### src/rtl/fetch_stage.sv
// fetch_stage: boots the PC from imem, fetches one/two-word instructions into IF/ID
module fetch_stage #(
  parameter int PC_W = 16,
  parameter int RESET_ADDR = 0,
  parameter int IMM_BIT = 15
) (
  input  logic            clk,
  input  logic            rst,
  output logic [PC_W-1:0] imem_addr,
  input  logic [15:0]     imem_data,
  input  logic            stall,
  input  logic            redirect,
  input  logic [PC_W-1:0] redirect_pc,
  output logic [15:0]     if_instr,
  output logic [15:0]     if_imm,
  output logic [PC_W-1:0] if_pc,
  output logic [PC_W-1:0] if_next_pc,
  output logic            if_valid
);
  typedef enum logic [1:0] {BOOT, FETCH, FETCH_IMM} state_t;
  state_t state, state_n;
  logic [PC_W-1:0] pc, pc_n, pend_pc, pend_pc_n, pc_inc, pc_n_out, next_n;
  logic [15:0] pend_instr, pend_instr_n, instr_n, imm_n;
  logic valid_n;
  assign pc_inc = pc + PC_W'(1);
  assign imem_addr = (state == BOOT) ? PC_W'(RESET_ADDR) : pc;
  // next-state, PC and IF/ID selection; redirect beats stall, stall beats normal fetch
  always_comb begin
    state_n = state;
    pc_n = pc;
    pend_instr_n = pend_instr;
    pend_pc_n = pend_pc;
    instr_n = if_instr;
    imm_n = if_imm;
    pc_n_out = if_pc;
    next_n = if_next_pc;
    valid_n = if_valid;
    if (state == BOOT || redirect) begin
      state_n = FETCH;
      pc_n = (state == BOOT) ? PC_W'(imem_data) : redirect_pc;
      pend_instr_n = (state == BOOT) ? pend_instr : '0;
      pend_pc_n = (state == BOOT) ? pend_pc : '0;
      instr_n = '0;
      imm_n = '0;
      pc_n_out = '0;
      next_n = '0;
      valid_n = 1'b0;
    end else if (!stall) begin
      pc_n = pc_inc;
      if (state == FETCH_IMM) begin
        state_n = FETCH;
        instr_n = pend_instr;
        imm_n = imem_data;
        pc_n_out = pend_pc;
        next_n = pc_inc;
        valid_n = 1'b1;
      end else if (imem_data[IMM_BIT]) begin
        state_n = FETCH_IMM;
        pend_instr_n = imem_data;
        pend_pc_n = pc;
        instr_n = '0;
        imm_n = '0;
        pc_n_out = '0;
        next_n = '0;
        valid_n = 1'b0;
      end else begin
        instr_n = imem_data;
        imm_n = '0;
        pc_n_out = pc;
        next_n = pc_inc;
        valid_n = 1'b1;
      end
    end
  end
  // state, PC, pending first word and IF/ID registers with synchronous active-low reset
  always_ff @(posedge clk) begin
    if (!rst) begin
      state <= BOOT;
      pc <= '0;
      pend_instr <= '0;
      pend_pc <= '0;
      if_instr <= '0;
      if_imm <= '0;
      if_pc <= '0;
      if_next_pc <= '0;
      if_valid <= 1'b0;
    end else begin
      state <= state_n;
      pc <= pc_n;
      pend_instr <= pend_instr_n;
      pend_pc <= pend_pc_n;
      if_instr <= instr_n;
      if_imm <= imm_n;
      if_pc <= pc_n_out;
      if_next_pc <= next_n;
      if_valid <= valid_n;
    end
  end
endmodule

### config.mk
export PLATFORM = ihp-sg13g2
export DESIGN_NAME = fetch_stage
export DESIGN_NICKNAME = d
export VERILOG_FILES = /design/src/rtl/fetch_stage.sv
export SDC_FILE = /design/constraint.sdc
export NUM_CORES = 1
export LEC_CHECK = 0
export ABC_AREA = 1
export BUFFER_PORTS_ARGS = -buffer_cell sg13g2_buf_4
export CORE_ASPECT_RATIO = 1.5
export CORE_MARGIN = 20
export CORE_UTILIZATION = 55
export CTS_CLUSTER_DIAMETER = 200
export DETAILED_ROUTE_END_ITERATION = 10
export PLACE_DENSITY = 0.88
export SYNTH_ARGS = -nofsm -noshare
export SYNTH_HDL_FRONTEND = slang
export SYNTH_SLANG_ARGS = --single-unit
### constraint.sdc
create_clock -name clk -period 2.09 [get_ports clk]
set_input_delay 0.5225 -clock clk [delete_from_list [all_inputs] [get_ports clk]]
set_output_delay 0.5225 -clock clk [all_outputs]
set_load 0.005 [all_outputs]
==> results of run 1 <==
[worst max-delay path, delay by kind of cell, from the launching register on]
| kind | cells | cell delay [ns] |
|---|---|---|
| buffers and inverters | 3 | 0.50 |
| and+or+nand+nor | 2 | 0.35 |
| DFF | 1 | 0.19 |
[state kept, by name, summed over array words and instances (netlist names)]
register,count
if_next_pc,16
if_pc,16
pc,16
state,2
if_instr,16
if_valid,1
if_imm,16
pend_instr,16
pend_pc,16
[how the worst max path moves through the flow]
| stage | end | from | slack [ns] | cells past startpoint |
|---|---|---|---|---|
| after global routing | pc[15] | pc[1] | 0.02 | 11 |
| after detailed placement | if_next_pc[15] | pc[1] | 0.25 | 10 |
| after CTS | imem_addr[4] | state[0] | 0.17 | 5 |
| after floorplan | if_next_pc[14] | pc[1] | 0.53 | 9 |
| after global placement | if_next_pc[14] | pc[1] | 0.35 | 9 |
| final | imem_addr[1] | state[0] | 0.15 | 5 |
[cells by family after synthesis]
logic type             count (synthesis)
XOR/XNOR                               9
buffers and inverters                 76
other                                  1
flip-flops                           115
AO/OA/AOI/OAI                        174
AND/OR/NAND/NOR                      206
[cell type report]
cell class / instances / area (um2)
sequential: 115 / 5630
multi-input combinational: 389 / 3680
fill: 610 / 3200
timing repair buffer: 187 / 2240
clock buffer: 49 / 1500
tie: 115 / 835
inverter: 26 / 145
clock inverter: 13 / 70.8
[power groups by stage]
| stage | combinational, mW | clock (mW) | sequential [mW] |
|---|---|---|---|
| final | 0.370 | 3.20 | 3.08 |
| after global routing | 0.400 | 3.31 | 3.08 |
| after CTS | 0.357 | 3.19 | 3.07 |
| after detailed placement | 0.346 | 0 | 3.10 |
| after global placement | 0.337 | 0 | 3.09 |
| after floorplan | 0.189 | 0 | 3.08 |
[cells in the final DEF, fill, tap and decap left out, types with 7 or more instances in the layout]
cell | synthesis | routed
o21ai_1 | 23 | 23
inv_1 | 24 | 37
a221oi_1 | 41 | 41
nand2b_1 | 12 | 12
nor2b_1 | 24 | 24
nor2_1 | 98 | 98
dfrbpq_1 | 115 | 115
buf_1 | 48 | 65
tiehi | 1 | 115
a21oi_1 | 41 | 41
buf_4 | 0 | 118
xnor2_1 | 7 | 7
buf_8 | 0 | 34
nand2_1 | 59 | 59
a22oi_1 | 67 | 67
buf_16 | 0 | 16
[metal layers]
metal,share of wire [%],vias up,wire [um],GRT usage (%)
Metal3,36,379,9810,15.4
Metal2,53,2585,14400,33.9
Metal5,0.0037,-,1,0
Metal4,11,2,3060,2.12
Metal1,-,2650,-,-
==> results by group, run 1 <==
STA
  • Pins Over Slew Limit: 0
  • Final-report setup violation count: 0
  • Final worst-path cycle share: just over 90%
  • Max Freq: 516 MHz
  • Hold Fails Final Rpt: 0
  • Final worst setup slack: 0.152 ns
  • Worst clock skew: 0.00385 ns
  • Max-fanout violation count: 1
  • Rel. slew slack: 86.3%
  • RSZ-0062 raised after global routing: no
  • Slew of the pin with the lowest slew margin: 0.343 ns
  • Hold Slack: 0.311 ns
  • Minimum clock period: around 1.9 ns
  • Setup TNS Final: 0 ns

Status
  • Failing checks: fanout limit
  • Outcome: complete, but fails checks

Finish
  • Finished Cell Area: 0.0141 mm2
  • Fin util: 81.5%
  • Fin nets: 919
  • Share of layout cells above drive strength 1: 20.0%
  • P&R area growth vs syn: 43.5%
  • Ant diodes: 0
  • Non-filler instance count after layout: 894

Logic synthesis
  • Compound-Gate Fraction of Synth Area: 19.7%
  • Count leader, synth: dfrbpq_1
  • Unique cell type count in the Yosys netlist: 22
  • Largest family of logic cells by synthesized area: compound AO/OA/AOI/OAI gates
  • Post-synthesis mux area share: 0%
  • Simple-gate area share of the yosys netlist: 16.4%
  • Xor and xnor area share after synthesis: 1.33%
  • Synth Cell Area: 0.00983 mm2
  • Synth area leaders: dfrbpq_1 (57%), a22oi_1 (7.4%), nor2_1 (7.2%), a221oi_1 (6.1%), nand2_1 (4.4%)
  • Gate Count Post-Synth: 581
  • Synth top cells by count: dfrbpq_1 (115), nor2_1 (98), a22oi_1 (67)
  • Yosys reg bits: 115
  • Post-synthesis sequential area ratio: between 50% and 60%
  • Yosys warning count: 1
  • Yosys top cell by area: dfrbpq_1
  • Mapped Avg Cell Area: 16.9 um2
  • Top-area cell type share of the netlist area: 57.3%
  • Top_reg_cell synth: dfrbpq_1

Critical path
  • CP max-delay cell: nor2_1
  • CP arrival: 1.42 ns
  • Critical path class: reg -> out
  • Critical path required time: about 1.6 ns
  • CP startpoint kind: flop
  • R2R Setup Slk: 0.20 ns
  • R2R Path End: if_next_pc[15]
  • Crit end category: output pin
  • Critical Path Max Stage Delay: between 0.2 and 0.3 ns
  • Reg2Reg Launch Point: pc[1]
  • R2R depth: 11
  • Worst Path Max Fanout: 8
  • Critical path cell sequence: nor2_1, buf_1, buf_1, nor2_1, buf_4

Power
  • Gate power share: 5.6%
  • Pint: 5.46 mW
  • Max rail drop VDD: 0.00646 V
  • Leakage: 326 nW
  • Switching Share: 17.8%
  • Total Power: 6.65 mW
  • Pwr/cell area: 471 mW/mm2
  • Sequential Power Share: a little under half
  • P_sw: 1.18 mW
  • Clock power frac: 48.2%

Die
  • DIE WIDTH: 149 um
  • IO Count: 117
  • Die area: 0.0304 mm2
  • Initial Util: 56.8%
  • Cell Rows: 42
  • Die height: about 200 um
  • Core Region: 0.0173 mm2
  • Tapcells: 0

Global route
  • First-pass GRT wire length: roughly 41 mm
  • Grt total ovfl: 0
  • GRT Util Overall: 12.3%
  • Largest net degree at the start of global routing: 17
  • Initial antenna violation count: 0
  • Vias in the first global route: 5,409

Route
  • Avg WL per Cell: 30.5 um
  • DRT Pass-1 Iters: 5
  • Drt initial violations: 503
  • Routed Antenna Nets: 0
  • Post-Route WL: between 20 and 30 mm
  • Via count: 5,616
  • Vias per cell: around 6.3
  • DRC: 0

Placed design
  • Port Buffers: 116
  • Post-DP HPWL: 20.0 mm
  • Placed cells: approximately 830
  • Placer Congestion: 0.577
  • Area post-placement: about 0.013 mm2
  • Post-Place Setup Slack: 0.252 ns

Clock tree
  • H-tree Lvls: 5
  • Clock Tree Root: buf_8
  • Post_cts resized: 0
  • Post-CTS setup buffer count: 0
  • Worst-Skew Late Latency: 0.37 ns
  • Number of CTS-inserted buffers: 49
  • Bufs on Longest Clock Path: 3
  • CTS Sinks: 115
  • CTS tree: built
  • Clk slew on worst S/H paths: approximately 0.020 ns
  • # hold bufs at CTS: 0

Run
  • Max_cap viols: 0

Min path
  • Hold path depth: 2
  • Hold path start: if_next_pc[9]
  • Worst Hold Class: reg -> reg
  • Hold Path Sink: if_next_pc[9]
Note: power is estimated with default switching activity, not from simulation.
==> inputs of run 2 (changes only) <==
==> constraint.sdc (replaced) <==
create_clock -name clk -period 2.09 [get_ports clk]
set_input_delay 0 -clock clk [delete_from_list [all_inputs] [get_ports clk]]
set_output_delay 0 -clock clk [all_outputs]
set_load 0.005 [all_outputs]
==> run 2 against run 1 <==
Net effect:
- the run still ends with fanout limit unresolved
- cell area is 3.7% higher
- flip-flop and latch count stayed put
- register-to-register slack improved by 0.04 ns
- power up 0.31%
- via count rose by 3.5%
- core utilization rose by 3.0 points
- wire length grew 1.9%
- clock-buffer cell count is the same
- setup slack improved by 0.092 ns
- critical path type is now reg -> reg
- highest routed layer unchanged
==> results by group, run 2 (synthesized netlist as in run 1, its figures left out) <==
Power
  • Total Power: approximately 6.7 mW
  • Max rail drop VDD: 0.00604 V
  • Leakage: 313 nW
  • Pwr/cell area: 456 mW/mm2

Global route
  • First-pass GRT wire length: approximately 42 mm
  • Grt Metal4 use: 1.64%
  • Grt Metal2 use: 34.7%
  • Largest net degree at the start of global routing: 17
  • Initial antenna violation count: 0
  • Metal3 Use GR: 15.5%
  • GRT Max-Usage Layer: Metal2
  • Vias in the first global route: between 5k and 6k
  • GRT Util Overall: 12.4%
  • Grt total ovfl: 0

Route
  • Metal2 wire length: 14.6 mm
  • Post-Route WL: around 28 mm
  • Drt initial violations: 458
  • Via count: between 5k and 6k
  • DRC: 0
  • DRT Pass-1 Iters: 4
  • Avg WL per Cell: roughly 30 um
  • Routed Antenna Nets: 0
  • WL Metal4: 3.02 mm
  • Vias per cell: 6.27
  • Metal3 wire length: around 10 mm

Die
  • Die area: 0.0304 mm2
  • Die height: between 200 and 250 um
  • IO Count: 117
  • Cell Rows: 42
  • Core Region: 0.0173 mm2
  • Initial Util: a little under three fifths
  • DIE WIDTH: 149 um
  • Tapcells: 0

Clock tree
  • # hold bufs at CTS: 35
  • Clk slew on worst S/H paths: approximately 0.02 ns
  • Worst-Skew Late Latency: 0.36 ns
  • Clock Tree Root: buf_8
  • H-tree Lvls: 5
  • Number of CTS-inserted buffers: 49
  • CTS tree: built
  • Post_cts resized: 0
  • Post-CTS setup buffer count: 0
  • CTS Sinks: between 100 and 150
  • Bufs on Longest Clock Path: 3

STA
  • Worst clock skew: 0.00621 ns
  • Final-report setup violation count: 0
  • Final worst-path cycle share: 88.3%
  • Minimum clock period: between 1.5 and 2 ns
  • Max-fanout violation count: 1
  • Max Freq: 542 MHz
  • Setup TNS Final: 0 ns
  • Slew of the pin with the lowest slew margin: 0.386 ns
  • Hold Fails Final Rpt: 0
  • RSZ-0062 raised after global routing: no
  • Pins Over Slew Limit: 0
  • Rel. slew slack: 84.6%

Critical path
  • CP startpoint kind: flop
  • Critical path required time: 2.32 ns
  • Worst Path Max Fanout: 5
  • Reg2Reg Launch Point: pc[1]
  • Critical path class: reg -> reg
  • Crit end category: flop
  • R2R Setup Slk: 0.24 ns
  • R2R depth: 9
  • R2R Path End: pc[14]
  • CP arrival: 2.07 ns

Finish
  • Share of layout cells above drive strength 1: 18.8%
  • Most frequent cells in the layout: buf_4 (116), dfrbpq_1 (115), tiehi (115), nor2_1 (98), buf_1 (68)
  • P&R area growth vs syn: 48.8%
  • Fin util: 84.5%
  • Most common cell after layout, fill and taps aside: buf_4
  • Ant diodes: 0
  • Fin nets: 952

Status
  • Outcome: complete, but fails checks
  • Failing checks: fanout limit

Placed design
  • Placer Congestion: between 0.5 and 0.6
  • Post-DP HPWL: 19.4 mm
  • Port Buffers: 116

Min path
  • Hold path start: redirect_pc[11]
  • Worst Hold Class: in -> reg
  • Hold path depth: 3
  • Hold Path Sink: pc[11]

Run
  • Max_cap viols: 0
-- run 2: power breakdown --
part           total, mW  switching (mW)  internal [mW]
sequential          3.08          0.0326           3.04
combinational      0.413           0.243          0.170
clock               3.18           0.896           2.28
total               6.67            1.17           5.49
-- run 2: critical path, cell delays in order (launching register included) --
cell and delay, ns:
dfrbpq_1 0.24, nand2_2 0.11, nor3_2 0.16, nand4_1 0.20, nor3_2 0.22, nand4_1 0.27
nor3_2 0.19, xor2_1 0.16, nand2_1 0.07, a21oi_1 0.09
-- run 2: layout make-up --
type	instances	area, um2
fill	544	2680
clock inverter	13	70.8
inverter	26	145
clock buffer	49	1500
sequential	115	5630
tie	115	835
timing repair buffer	220	2760
multi-input combinational	389	3680
-- run 2: worst max-delay path by stage --
stage,start,endpoint,slack (ns),cells after the start
3_5_place_dp,pc[1],pc[14],0.34,9
3_3_place_gp,pc[1],if_next_pc[14],0.46,9
5_1_grt,pc[1],pc[14],0.14,9
6_report,pc[1],pc[14],0.24,9
2_1_floorplan,pc[1],if_next_pc[14],0.53,9
4_1_cts,pc[1],pc[14],0.29,9
-- run 2: through the flow --
stage / std cells / hold slack (ns) / cell area [um2] / setup WS (ns)
4_1_cts: 927 / 0.0178 / 14600 / 0.293
2_1_floorplan: 695 / 0.0871 / 10700 / 0.528
3_3_place_gp: 830 / 0.167 / 12500 / 0.460
6_report: 927 / 0.0247 / 14600 / 0.244
5_1_grt: 927 / 0.0177 / 14600 / 0.137
3_5_place_dp: 830 / 0.171 / 12500 / 0.342
-- run 2: routing by layer --
metal | up-vias | part of all wire [%]
Metal1 | 2713 | -
Metal3 | 393 | 36
Metal4 | 10 | 11
Metal5 | - | 0.24
Metal2 | 2698 | 52
